--- config.mk ---
export PLATFORM = asap7
export DESIGN_NAME = lif_param_loader_flat
export DESIGN_NICKNAME = d
export VERILOG_FILES = /design/src/rtl/lif_param_loader_pkg.sv /design/src/rtl/lif_param_loader_if.sv /design/src/rtl/lif_param_loader_ser_shift.sv /design/src/rtl/lif_param_loader.sv /design/src/flat_wrapper.sv
export SDC_FILE = /design/constraint.sdc
export NUM_CORES = 1
export LEC_CHECK = 0
export BUFFER_PORTS_ARGS = -buffer_cell BUFx2_ASAP7_75t_R
export CAP_MARGIN = 10
export CORE_AREA = 1 1 13.4 13.6
export CORNER = TC
export CTS_CLUSTER_DIAMETER = 20
export DETAILED_ROUTE_END_ITERATION = 10
export DIE_AREA = 0 0 14.4 14.6
export PLACE_DENSITY = 0.86
export REMOVE_ABC_BUFFERS = 1
export SYNTH_ARGS = -nofsm -noshare
export SYNTH_HDL_FRONTEND = slang
export SYNTH_HIERARCHICAL = 1
export SYNTH_MINIMUM_KEEP_SIZE = 0
export SYNTH_SLANG_ARGS = --single-unit
--- constraint.sdc ---
# times in ps, capacitances in fF
create_clock -name clk -period 545 [get_ports clk]
set_input_delay 54.5 -clock clk [delete_from_list [all_inputs] [get_ports clk]]
set_output_delay 54.5 -clock clk [all_outputs]
set_load 1 [all_outputs]
--- src/rtl/lif_param_loader_pkg.sv ---
// Shared definitions for the LIF neuron parameter loader: defaults, FSM states, width helpers.
package lif_pkg;

  localparam int unsigned DATA_W_DEF    = 8;
  localparam int unsigned N_NEURONS_DEF = 4;

  typedef enum logic [1:0] {
    IDLE,
    SHIFT,
    OVER
  } loader_state_e;

  // Bits needed to count 0..data_w inclusive
  function automatic int unsigned cnt_width(input int unsigned data_w);
    return $clog2(data_w + 1);
  endfunction

  function automatic int unsigned idx_width(input int unsigned n);
    return (n > 1) ? $clog2(n) : 1;
  endfunction

endpackage

--- src/rtl/lif_param_loader_if.sv ---
// Host-side serial config bus and flat per-neuron parameter outputs of the loader.
interface lif_param_loader_if
  import lif_pkg::*;
#(
  parameter int unsigned DATA_W    = DATA_W_DEF,
  parameter int unsigned N_NEURONS = N_NEURONS_DEF,
  parameter int unsigned IDX_W     = idx_width(N_NEURONS)
) ();

  logic                          set_vars;
  logic [IDX_W-1:0]              sel;
  logic                          expd;
  logic                          w;
  logic                          t;
  logic [N_NEURONS*DATA_W-1:0]   tau;
  logic [N_NEURONS*DATA_W-1:0]   weight;
  logic [N_NEURONS*DATA_W-1:0]   threshold;
  logic [N_NEURONS-1:0]          cfg_valid;
  logic                          busy;
  logic                          done;
  logic                          err;

  modport master (
    output set_vars, sel, expd, w, t,
    input  tau, weight, threshold, cfg_valid, busy, done, err
  );

  modport slave (
    input  set_vars, sel, expd, w, t,
    output tau, weight, threshold, cfg_valid, busy, done, err
  );

endinterface

--- src/rtl/lif_param_loader_ser_shift.sv ---
// Serial-to-parallel word assembler: clear plus indexed single-bit write.
module lif_ser_shift
  import lif_pkg::*;
#(
  parameter int unsigned DATA_W = DATA_W_DEF
) (
  input  logic                           clk,
  input  logic                           rst,
  input  logic                           clr,
  input  logic                           wr,
  input  logic [cnt_width(DATA_W)-1:0]   idx,
  input  logic                           bit_in,
  output logic [DATA_W-1:0]              word
);

  localparam int unsigned CNT_W = cnt_width(DATA_W);

  logic [DATA_W-1:0] word_q;
  logic [DATA_W-1:0] word_d;

  // Clear happens before the write so a frame's bit 0 lands in a fresh word
  always_comb begin
    word_d = clr ? '0 : word_q;
    for (int i = 0; i < int'(DATA_W); i++) begin
      if (wr && (idx == CNT_W'(i))) begin
        word_d[i] = bit_in;
      end
    end
  end

  always_ff @(posedge clk) begin
    if (rst) begin
      word_q <= '0;
    end else begin
      word_q <= word_d;
    end
  end

  assign word = word_q;

endmodule

--- src/rtl/lif_param_loader.sv ---
// Frame-gated serial loader committing tau/weight/threshold words atomically to one neuron.
module lif_param_loader
  import lif_pkg::*;
#(
  parameter int unsigned DATA_W    = DATA_W_DEF,
  parameter int unsigned N_NEURONS = N_NEURONS_DEF,
  parameter int unsigned IDX_W     = idx_width(N_NEURONS)
) (
  input  logic             clk,
  input  logic             rst,
  lif_param_loader_if.slave bus
);

  localparam int unsigned CNT_W = cnt_width(DATA_W);
  localparam int unsigned BUS_W = N_NEURONS * DATA_W;

  loader_state_e     state_q, state_d;
  logic [CNT_W-1:0]  cnt_q, cnt_d;
  logic [IDX_W-1:0]  sel_q, sel_d;
  logic [CNT_W-1:0]  sh_idx;
  logic              sh_clr, sh_wr, commit;
  logic              done_d, err_d;
  logic              busy_q, done_q, err_q;

  logic [DATA_W-1:0] tau_word, weight_word, threshold_word;
  logic [BUS_W-1:0]  tau_q, weight_q, threshold_q;
  logic [N_NEURONS-1:0] cfg_valid_q;

  // Next-state, shift control and frame evaluation
  always_comb begin
    state_d = state_q;
    cnt_d   = cnt_q;
    sel_d   = sel_q;
    sh_idx  = cnt_q;
    sh_clr  = 1'b0;
    sh_wr   = 1'b0;
    commit  = 1'b0;
    done_d  = 1'b0;
    err_d   = 1'b0;
    case (state_q)
      IDLE: begin
        if (bus.set_vars) begin
          sel_d   = bus.sel;
          sh_idx  = '0;
          sh_clr  = 1'b1;
          sh_wr   = 1'b1;
          cnt_d   = CNT_W'(1);
          state_d = SHIFT;
        end
      end
      SHIFT: begin
        if (bus.set_vars) begin
          if (cnt_q < CNT_W'(DATA_W)) begin
            sh_wr = 1'b1;
            cnt_d = cnt_q + CNT_W'(1);
          end else begin
            state_d = OVER;
          end
        end else begin
          state_d = IDLE;
          cnt_d   = '0;
          if ((cnt_q == CNT_W'(DATA_W)) && (32'(sel_q) < N_NEURONS)) begin
            commit = 1'b1;
            done_d = 1'b1;
          end else begin
            err_d = 1'b1;
          end
        end
      end
      OVER: begin
        if (!bus.set_vars) begin
          err_d   = 1'b1;
          cnt_d   = '0;
          state_d = IDLE;
        end
      end
      default: state_d = IDLE;
    endcase
  end

  lif_ser_shift #(.DATA_W(DATA_W)) u_tau_shift (
    .clk(clk), .rst(rst), .clr(sh_clr), .wr(sh_wr), .idx(sh_idx),
    .bit_in(bus.expd), .word(tau_word)
  );

  lif_ser_shift #(.DATA_W(DATA_W)) u_weight_shift (
    .clk(clk), .rst(rst), .clr(sh_clr), .wr(sh_wr), .idx(sh_idx),
    .bit_in(bus.w), .word(weight_word)
  );

  lif_ser_shift #(.DATA_W(DATA_W)) u_threshold_shift (
    .clk(clk), .rst(rst), .clr(sh_clr), .wr(sh_wr), .idx(sh_idx),
    .bit_in(bus.t), .word(threshold_word)
  );

  // State, pulses and per-neuron commit registers
  always_ff @(posedge clk) begin
    if (rst) begin
      state_q     <= IDLE;
      cnt_q       <= '0;
      sel_q       <= '0;
      busy_q      <= 1'b0;
      done_q      <= 1'b0;
      err_q       <= 1'b0;
      tau_q       <= '0;
      weight_q    <= '0;
      threshold_q <= '0;
      cfg_valid_q <= '0;
    end else begin
      state_q <= state_d;
      cnt_q   <= cnt_d;
      sel_q   <= sel_d;
      busy_q  <= (state_d != IDLE);
      done_q  <= done_d;
      err_q   <= err_d;
      for (int i = 0; i < int'(N_NEURONS); i++) begin
        if (commit && (sel_q == IDX_W'(i))) begin
          tau_q[i*DATA_W +: DATA_W]       <= tau_word;
          weight_q[i*DATA_W +: DATA_W]    <= weight_word;
          threshold_q[i*DATA_W +: DATA_W] <= threshold_word;
          cfg_valid_q[i]                  <= 1'b1;
        end
      end
    end
  end

  assign bus.tau       = tau_q;
  assign bus.weight    = weight_q;
  assign bus.threshold = threshold_q;
  assign bus.cfg_valid = cfg_valid_q;
  assign bus.busy      = busy_q;
  assign bus.done      = done_q;
  assign bus.err       = err_q;

endmodule

--- src/flat_wrapper.sv ---
// flat-port wrapper written by rule: the top's interface ports become plain ports
module lif_param_loader_flat import lif_pkg::*;
#(
  parameter int unsigned DATA_W    = DATA_W_DEF,
  parameter int unsigned N_NEURONS = N_NEURONS_DEF,
  parameter int unsigned IDX_W     = idx_width(N_NEURONS)
)
  (clk, rst, bus_set_vars, bus_sel, bus_expd, bus_w, bus_t, bus_tau, bus_weight, bus_threshold, bus_cfg_valid, bus_busy, bus_done, bus_err);
  lif_param_loader_if #(.DATA_W(DATA_W), .N_NEURONS(N_NEURONS), .IDX_W(IDX_W)) bus_i ();
  input  logic clk;
  input  logic rst;
  input wire logic [$bits(bus_i.set_vars)-1:0] bus_set_vars;
  input wire logic [$bits(bus_i.sel)-1:0] bus_sel;
  input wire logic [$bits(bus_i.expd)-1:0] bus_expd;
  input wire logic [$bits(bus_i.w)-1:0] bus_w;
  input wire logic [$bits(bus_i.t)-1:0] bus_t;
  output wire logic [$bits(bus_i.tau)-1:0] bus_tau;
  output wire logic [$bits(bus_i.weight)-1:0] bus_weight;
  output wire logic [$bits(bus_i.threshold)-1:0] bus_threshold;
  output wire logic [$bits(bus_i.cfg_valid)-1:0] bus_cfg_valid;
  output wire logic [$bits(bus_i.busy)-1:0] bus_busy;
  output wire logic [$bits(bus_i.done)-1:0] bus_done;
  output wire logic [$bits(bus_i.err)-1:0] bus_err;
  assign bus_i.set_vars = bus_set_vars;
  assign bus_i.sel = bus_sel;
  assign bus_i.expd = bus_expd;
  assign bus_i.w = bus_w;
  assign bus_i.t = bus_t;
  assign bus_tau = bus_i.tau;
  assign bus_weight = bus_i.weight;
  assign bus_threshold = bus_i.threshold;
  assign bus_cfg_valid = bus_i.cfg_valid;
  assign bus_busy = bus_i.busy;
  assign bus_done = bus_i.done;
  assign bus_err = bus_i.err;
  lif_param_loader #(.DATA_W(DATA_W), .N_NEURONS(N_NEURONS), .IDX_W(IDX_W)) u_core (.clk(clk), .rst(rst), .bus(bus_i));
endmodule
==> results.md, run 1 <==
* Logic gate share of total power at 0.045
* Die span in x at 14.4 um
* FFs w/ async S/R, synth at 0
* Critical path cell sequence: AND3x1 > NOR2x1 > AND5x1 > OR3x1 > AOI21x1
* GR M4 Demand/Resource at 0.0310
* Leading area contributor after synthesis: DFFHQNx1
* Part of the power in the clock network at 0.492
* Die area at 210 um^2
* Fmax at between 2000 and 2500 MHz
* Sequential power share at 0.463
* Total CTS buffers at 17
* Grt peak-use layer: M3
* Initial core utilization at 0.608
* Post-synthesis cell type count at 36
* Maximum VDD drop at 0.00270 V
* Main combinational cell family by area after synthesis: simple AND/OR/NAND/NOR gates
* Dpl hpwl at 1250 um
* Via count at a little under 7000
* CTS tree: done
* Maximum clock insertion buffer count at 2
* Final instance area at 106 um^2
* Synth area leaders: DFFHQNx1 42%, AND3x1 11%, AO21x2 8.7%
* CP max-delay cell: NOR2x1
* Top Family by Delay on Critical Path: simple AND/OR/NAND/NOR gates
* # diodes at 0
* Die H at 14.6 um
* Core ar. at 154 um^2
* Aggregate global-route resource usage at 0.109
* # hold bufs at CTS at 2
* Slew headroom at 0.327
* Area fraction of the dominant cell type after synthesis at 0.422
* Top FF cell, synth: DFFHQNx1
* Area Overhead vs Synth at 13.2%
* CTS H-tree lvls at 4
* Cts repair resizes at 0
* Syn Std Cell Area at 93.3 um^2
* Grt M3 use at 0.239
* Status: finished, final reports clean
* WP data required at around 600 ps
* Vias in the first global route at between 6000 and 7000
* Synth Register Bits at ~140
* Compound-gate portion of the synthesized area at 0.166
* Worst Hold Class: input pin to register
* Drt pass-1 iters at 4
* Most frequent cell after synthesis: INVx1
* CTS root buf: BUFx4
* Adder-cell share of the synthesized area at 0
* Share of cells above drive strength 1 at 0.344
* Final setup fails at 0
* Drt wl/cell at 1.98 um
* Worst Max-Slew Pin Slew at 215 ps
* Endpoint class of the critical path: register
* Post-synthesis simple-gate area fraction at 0.285
* GPL Wtd Cong at 0.541
* Pre-CTS WS at about 140 ps
* DRT iter0 DRCs at 137
* # nets final at about 860
* Slowest stage delay, CP at 109 ps
* Startpoint Class: register
* # rows at 46
* Synth Instances at 767
* CP max FO at 27
* First-pass GRT wire length at between 3000 and 4000 um
* Post-synthesis xor/xnor area fraction at 0
* Internal Power at 510 uW
* Global route overflow at 0
* Skew-Pair Late Insertion Delay at 82 ps
* R2R depth at 5
* Placed cell area at 99.8 um^2
* # clock sinks at 135
* M3 WL post-DR at 986 um
* Post-route DRC violation count at 0
* P_sw at 136 uW
* Port buffer count at 110
* Switch share at 0.211
* ANT nets after route at 0
* Setup TNS at 0 ps
* Final Total Pwr at around 650 uW
* Drt total wl at 1900 um
* Worst Clk Skew at 4.44 ps
* Cells after DPL at 926
* Final Non-Filler Cells at 959
* Clk slew on worst S/H paths at 14 ps
* Setup CP Type: register to register
* Synth warnings at 36
* PwrDens at 6120 nW/um^2
* Tmin final at 425 ps
* Arrival @ worst endpoint at between 400 and 500 ps
* Fill cells at 762
* Final Max Tran Viols at 0
* Buffers and inverters on the worst path at 0
* Avg Cell Area, Syn at ~0.12 um^2
* Hold depth at 3
* M2 Use GR at 0.225
* M2 wire length at ~640 um
* Largest net degree at the start of global routing at 83
* Post-synth top cells: 151 x INVx1, 135 x DFFHQNx1, 115 x AND3x1
* Final worst slack at 120 ps
* Post-CTS Setup Inserts at 0
* RSZ-0062 raised after global routing: false
* Sequential-to-total area share from yosys stat at 0.422
* Lkg Pwr at 0.108 uW
* Vias per inst at 7.14
* Critical path depth at 5
* Hold Violations, Final at 0
* Routed wl M4 at 201 um
* Max cap viols at 0
* Period utilization at 0.780
* I/O pin count at 111
## area by class of cell
type	count	area, um^2	share of cell area
Clock buffer	27	5.38	0.0509
Clock inverter	3	0.219	0.00207
Inverter	157	6.97	0.0660
Multi-Input combinational cell	426	42.1	0.399
Sequential cell	135	39.4	0.373
Tap cell	92	2.68	0.0254
Timing Repair Buffer	119	8.89	0.0842
## power groups by stage
stage,registers [uW],logic (uW),clock network [uW]
floorplan,308,17.7,0
global placement,308,28.2,0
detailed placement,308,28.5,0
CTS,299,28.8,318
global route,299,30.5,328
finish,299,29.3,318
## sequential cells by signal (all words and copies together) (netlist names)
signal	flops
u_core/bus.tau	32
u_core/cnt_q	4
u_core/bus.threshold	32
u_core/bus.busy	1
u_core/u_tau_shift/word	8
u_core/u_weight_shift/word	8
u_core/sel_q	2
u_core/bus.weight	32
u_core/bus.done	1
u_core/bus.cfg_valid	4
u_core/u_threshold_shift/word	8
u_core/bus.err	1
u_core/state_q	2
## worst paths after layout
check                                       endpoint                                  from  slack [ps]
max          u_core/u_tau_shift/word[3]$_SDFFE_PP0P_          u_core/state_q[1]$_SDFF_PP0_         120
min          u_core/u_tau_shift/word[3]$_SDFFE_PP0P_                              bus_expd           5
max reg2reg  u_core/u_tau_shift/word[3]$_SDFFE_PP0P_          u_core/state_q[1]$_SDFF_PP0_         120
min reg2reg     u_core/bus.cfg_valid[1]$_SDFFE_PP0P_  u_core/bus.cfg_valid[1]$_SDFFE_PP0P_          55
## layer usage
| metal | share of wire | vias up |
|---|---|---|
| M7 | 0 | - |
| M6 | 0 | 0 |
| M5 | 0.034 | 0 |
| M4 | 0.11 | 108 |
| M3 | 0.52 | 537 |
| M2 | 0.34 | 3524 |
| M1 | - | 2680 |
## kinds of logic after synthesis
group / after synthesis
AOI/OAI and AO/OA: 140
and+or+nand+nor: 286
buffers and inverters: 206
DFF: 135
## through the flow
stage	hold slack, ps	utilization
global route	2.09	0.688
global placement	53.8	0.650
detailed placement	54.8	0.650
finish	5.28	0.688
floorplan	49.2	-
CTS	1.05	0.687
## worst reg2reg max path, stage delays in order (launching register included)
cell and delay, ps:
DFFHQNx1 90, AND3x1 88, NOR2x1 110, AND5x1 69, OR3x1 33, AOI21x1 13
## cell usage in the layout, fill, tap and decap left out
| cell type | count |
|---|---|
| AOI21x1 | 12 |
| AND5x2 | 2 |
| OA211x2 | 6 |
| AO32x1 | 3 |
| BUFx2 | 112 |
| AND4x1 | 1 |
| OA21x2 | 4 |
| BUFx10 | 22 |
| NOR3x1 | 1 |
| AO21x1 | 19 |
| BUFx3 | 5 |
| AND5x1 | 10 |
| NAND3x1 | 1 |
| BUFx4 | 1 |
| BUFx6f | 2 |
| NOR2x2 | 1 |
| AND3x4 | 1 |
| BUFx4f | 3 |
| AO22x1 | 1 |
| INVx1 | 150 |
| NAND2x2 | 2 |
| NOR2x1 | 54 |
| AND3x1 | 115 |
| NAND2x1 | 13 |
| OR5x1 | 7 |
| AO33x2 | 1 |
| INVx2 | 7 |
| AND2x4 | 2 |
| OR4x1 | 4 |
| OR2x2 | 11 |
| OR3x1 | 29 |
| DFFHQNx1 | 135 |
| OAI21x1 | 3 |
| INVx3 | 3 |
| BUFx24 | 1 |
| OR5x2 | 2 |
| AOI221x1 | 10 |
| AO221x1 | 1 |
| AND2x2 | 30 |
| AO21x2 | 80 |
Power figures use the tool's default switching activity.
==> run 2, diff against run 1 <==
--- a/config.mk
+++ b/config.mk
@@ -7,12 +7,12 @@
 export LEC_CHECK = 0
 export BUFFER_PORTS_ARGS = -buffer_cell BUFx2_ASAP7_75t_R
 export CAP_MARGIN = 10
-export CORE_AREA = 1 1 13.4 13.6
+export CORE_AREA = 1 1 13.8 14
 export CORNER = TC
 export CTS_CLUSTER_DIAMETER = 20
 export DETAILED_ROUTE_END_ITERATION = 10
-export DIE_AREA = 0 0 14.4 14.6
-export PLACE_DENSITY = 0.86
+export DIE_AREA = 0 0 14.8 15
+export PLACE_DENSITY = 0.82
 export REMOVE_ABC_BUFFERS = 1
 export SYNTH_ARGS = -nofsm -noshare
 export SYNTH_HDL_FRONTEND = slang
==> constraint.sdc (replaced) <==
# times in ps, capacitances in fF
create_clock -name clk -period 395 [get_ports clk]
set_input_delay 39.5 -clock clk [delete_from_list [all_inputs] [get_ports clk]]
set_output_delay 39.5 -clock clk [all_outputs]
set_load 1 [all_outputs]
==> results.md, run 2 (synthesized netlist as in run 1, its figures left out) <==
* GPL Wtd Cong at 0.559
* Fmax at 2750 MHz
* CTS tree: done
* Drt pass-1 iters at 4
* Worst Hold Class: input pin to register
* CP max FO at 24
* Buffers and inverters on the worst path at 1
* Max cap viols at 0
* Largest net degree at the start of global routing at 83
* I/O pin count at between 100 and 150
* # diodes at 0
* Skew-Pair Late Insertion Delay at 83 ps
* # hold bufs at CTS at 4
* Crit Reg-Reg Startpoint: u_core/state_q[1]$_SDFF_PP0_
* Maximum VDD drop at 0.00332 V
* RSZ-0062 raised after global routing: false
* CTS root buf: BUFx4
* Total CTS buffers at 17
* Placed cell area at around 100 um^2
* Maximum clock insertion buffer count at 2
* Crit-path most repeated cell: AND3x1
* Critical path cell sequence: AND3x1 > NOR2x1 > INVx1 > AND3x1 > AOI21x1 > AND2x2
* Critical path depth at 6
* Cells after DPL at 934
* Hold wc startpoint: bus_w
* WP data required at roughly 470 ps
* Startpoint Class: register
* Cts repair resizes at 0
* Initial core utilization at 0.577
* Post-route DRC violation count at 0
* Share of cells above drive strength 1 at 0.350
* R2R Path End: u_core/u_threshold_shift/word[5]$_SDFFE_PP0P_
* Status: finished, final reports clean
* Die area at 222 um^2
* Drt total wl at ~1800 um
* Most common cell after layout, fill and taps aside: INVx1
* Hold Violations, Final at 0
* Die span in x at 14.8 um
* Core ar. at 162 um^2
* Final Max Tran Viols at 0
* # nets final at 871
* Final setup fails at 0
* Setup CP Type: register to register
* Final instance area at 107 um^2
* Post-CTS Setup Inserts at 0
* Worst hold endpoint: u_core/u_weight_shift/word[3]$_SDFFE_PP0P_
* R2R depth at 6
* Slew headroom at 0.366
* Clk slew on worst S/H paths at 14 ps
* Setup TNS at 0 ps
* # rows at 47
* Setup slack, reg-to-reg at 32 ps
* Via count at 6639
* Slowest stage delay, CP at 89 ps
* Global route overflow at 0
* Worst Max-Slew Pin Slew at 203 ps
* ANT nets after route at 0
* Vias per inst at 6.85
* First-pass GRT wire length at 2870 um
* Lkg Pwr at 0.110 uW
* Top Family by Delay on Critical Path: simple AND/OR/NAND/NOR gates
* PwrDens at 8610 nW/um^2
* Worst Clk Skew at 5.00 ps
* CP max-delay cell: DFFHQNx1
* Dpl hpwl at 1230 um
* Aggregate global-route resource usage at 0.0999
* Area Overhead vs Synth at 14.3%
* Final Non-Filler Cells at 969
* Die H at 15 um
* # clock sinks at 135
* Drt wl/cell at 1.87 um
* Arrival @ worst endpoint at 439 ps
* CTS H-tree lvls at 4
* DRT iter0 DRCs at 219
* Endpoint class of the critical path: register
* Port buffer count at 110
* Hold depth at 4
* Period utilization at 0.919
* Commonest cells after routing, fill and taps aside: 150 x INVx1, 135 x DFFHQNx1, 116 x BUFx2, 115 x AND3x1, 80 x AO21x2
* Vias in the first global route at 6155
* Tmin final at 363 ps
[run 2: where the power goes]
group          total, uW  internal [uW]  leakage, uW  switching (uW)
Combinational       42.1           13.2       0.0714            28.8
Clock                464            307      0.00887             157
Sequential           412            409       0.0296            2.55
[run 2: how the worst max path moves through the flow]
stage | start | slack (ps) | end
floorplan | u_core/state_q[1]$_SDFF_PP0_ | -28 | u_core/u_tau_shift/word[3]$_SDFFE_PP0P_
global placement | u_core/state_q[1]$_SDFF_PP0_ | 49 | u_core/u_tau_shift/word[2]$_SDFFE_PP0P_
detailed placement | u_core/state_q[1]$_SDFF_PP0_ | 45 | u_core/u_weight_shift/word[2]$_SDFFE_PP0P_
CTS | u_core/state_q[1]$_SDFF_PP0_ | 40 | u_core/u_threshold_shift/word[5]$_SDFFE_PP0P_
global route | u_core/state_q[1]$_SDFF_PP0_ | 24 | u_core/u_threshold_shift/word[5]$_SDFFE_PP0P_
finish | u_core/state_q[1]$_SDFF_PP0_ | 32 | u_core/u_threshold_shift/word[5]$_SDFFE_PP0P_
[run 2: metal layers]
layer	global-route usage	vias to the layer above	wire length, um
M2	0.219	3497	677
M4	0.0276	95	139
M5	0.0332	0	61
M1	-	2695	-
M3	0.206	352	929
M6	0	0	0
M7	0	-	0
[run 2: area by class of cell]
class / count / area, um^2
clock buffer: 29 / 5.86
clock inverter: 2 / 0.146
fill: 859 / 55.1
inverter: 157 / 6.97
multi-input combinational: 426 / 42.1
sequential: 135 / 39.4
tap: 94 / 2.74
timing repair buffer: 126 / 9.43
[run 2: through the flow]
step	hold WS, ps	total power, uW	setup WS, ps	utilization
floorplan	34.2	450	-28.1	-
global placement	54.0	465	48.7	0.621
detailed placement	54.3	465	45.1	0.621
CTS	1.20	921	39.8	0.659
global route	0.194	935	23.6	0.659
finish	4.33	918	32.0	0.659
[run 2: worst reg2reg max path: stages (launching register included)]
cell	delay (ps)
DFFHQNx1	89
AND3x1	63
NOR2x1	74
INVx1	51
AND3x1	40
AOI21x1	12
AND2x2	28
==> run 3, diff against run 2 <==
--- a/config.mk
+++ b/config.mk
@@ -7,12 +7,11 @@
 export LEC_CHECK = 0
 export BUFFER_PORTS_ARGS = -buffer_cell BUFx2_ASAP7_75t_R
 export CAP_MARGIN = 10
-export CORE_AREA = 1 1 13.8 14
+export CORE_AREA = 1 1 18.5 18.7
 export CORNER = TC
 export CTS_CLUSTER_DIAMETER = 20
 export DETAILED_ROUTE_END_ITERATION = 10
-export DIE_AREA = 0 0 14.8 15
-export PLACE_DENSITY = 0.82
+export DIE_AREA = 0 0 19.5 19.7
 export REMOVE_ABC_BUFFERS = 1
 export SYNTH_ARGS = -nofsm -noshare
 export SYNTH_HDL_FRONTEND = slang
==> results.md, run 3 (synthesized netlist as in run 1, its figures left out) <==
* Status: finished, final reports clean
* Area Overhead vs Synth at 15.8%
* Worst Max-Slew Pin Slew at 214 ps
* Cells after DPL at ~970
* Hold depth at 4
* Die area at ~380 um^2
* Worst Hold Class: input pin to register
* Via count at 6607
* Placed cell area at 101 um^2
* Vias per inst at ~6.6
* Hold Violations, Final at 0
* Maximum VDD drop at 0.00327 V
* R2R depth at 6
* Vias in the first global route at 6170
* Maximum clock insertion buffer count at 2
* Core ar. at 306 um^2
* Drt wl/cell at 2.09 um
* Post-CTS Setup Inserts at 0
* ANT nets after route at 0
* Endpoint class of the critical path: register
* GPL Wtd Cong at 0.547
* I/O pin count at 111
* Top Family by Delay on Critical Path: simple AND/OR/NAND/NOR gates
* # rows at 65
* Total CTS buffers at 17
* Final core utilization at 0.353
* CP max-delay cell: DFFHQNx1
* Final Total Pwr at between 900 and 1000 uW
* Fill cells at 1526
* Commonest cells after routing, fill and taps aside: 150 x INVx1, 135 x DFFHQNx1, 117 x BUFx2, 115 x AND3x1, 80 x AO21x2
* Critical path cell sequence: AND3x1 > NOR2x1 > INVx1 > AND3x1 > AOI21x1 > AND2x2
* Buffers and inverters on the worst path at 1
* WP data required at 471 ps
* CTS root buf: BUFx4
* Final setup fails at 0
* Dpl hpwl at between 1000 and 1500 um
* Final Max Tran Viols at 0
* Period utilization at 0.902
* Worst Clk Skew at around 5.7 ps
* Post-route DRC violation count at 0
* CTS tree: done
* # clock sinks at roughly 140
* First-pass GRT wire length at 3250 um
* Final Non-Filler Cells at just over 1000
* Final instance area at about 110 um^2
* Crit-path most repeated cell: AND3x1
* # nets final at 873
* Setup CP Type: register to register
* Lkg Pwr at between 0.1 and 0.15 uW
* Critical path depth at 6
* Most common cell after layout, fill and taps aside: INVx1
* PwrDens at 8690 nW/um^2
* Port buffer count at 110
* Largest net degree at the start of global routing at 83
* Share of cells above drive strength 1 at 0.352
* Slew headroom at 0.332
* Slowest stage delay, CP at between 80 and 90 ps
* Clk slew on worst S/H paths at around 16 ps
* Max cap viols at 0
* Initial core utilization at 0.305
* CP max FO at 24
* Fmax at 2810 MHz
* CTS H-tree lvls at 4
* Drt total wl at around 2100 um
* # diodes at 0
* RSZ-0062 raised after global routing: false
* Startpoint Class: register
* Skew-Pair Late Insertion Delay at 84 ps
* Global route overflow at 0
* DRT iter0 DRCs at 117
* Tmin final at 356 ps
* Arrival @ worst endpoint at 433 ps
* Drt pass-1 iters at 4
* Setup slack, reg-to-reg at around 39 ps
* Die span in x at between 15 and 20 um
* Die H at 19.7 um
* Aggregate global-route resource usage at 0.0669
-- run 3: changes by cell type in the layout (fill, tap and decap cells not counted), sizes merged --
cell	delta
INV	+3
-- run 3: repair_timing --
action,4_1_cts,5_1_grt
hold buffers,6,1
setup endpoints to repair,0,0
resized for setup,0,0
endpoints found under the hold margin,7,1
-- run 3: final timing paths --
| check | to | from |
|---|---|---|
| worst max register to register | u_core/u_weight_shift/word[5]$_SDFFE_PP0P_ | u_core/state_q[0]$_SDFF_PP0_ |
| worst min-delay path | u_core/u_tau_shift/word[3]$_SDFFE_PP0P_ | bus_expd |
| worst max-delay path | u_core/u_weight_shift/word[5]$_SDFFE_PP0P_ | u_core/state_q[0]$_SDFF_PP0_ |
| worst min register to register | u_core/bus.cfg_valid[1]$_SDFFE_PP0P_ | u_core/bus.cfg_valid[1]$_SDFFE_PP0P_ |
-- run 3: final cells by class --
| class | count | area [um^2] | area share |
|---|---|---|---|
| clock buffer | 27 | 5.86 | 0.0542 |
| clock inverter | 5 | 0.437 | 0.00405 |
| inverter | 157 | 6.97 | 0.0645 |
| multi-input combinational | 426 | 42.1 | 0.390 |
| sequential | 135 | 39.4 | 0.364 |
| tap | 130 | 3.79 | 0.0351 |
| timing repair buffer | 128 | 9.56 | 0.0885 |
-- run 3: layer usage --
metal  routed length [um]  global-route usage
M2                    944               0.161
M3                    976               0.126
M4                    125              0.0221
M5                     62              0.0174
M6                      0                   0
M7                      0                   0
-- run 3: tightest hold or removal path: cells and delay by family --
kind,cells,cell delay [ps]
buffers and inverters,2,36
and+or+nand+nor,1,13
AOI/OAI and AO/OA,1,9
-- run 3: through the flow --
stage | setup slack, ps | TNS [ps] | hold WS, ps
floorplan | -28.1 | -264 | 34.2
global placement | 51.7 | 0 | 54.0
detailed placement | 47.4 | 0 | 54.3
CTS | 41.0 | 0 | 0.170
global route | 23.9 | 0 | 0.0892
finish | 38.6 | 0 | 2.72
-- run 3: report_power, final --
group	internal, uW	leakage [uW]	switching, uW
combinational	13.2	0.0716	28.4
clock	315	0.00933	170
sequential	409	0.0296	3.36
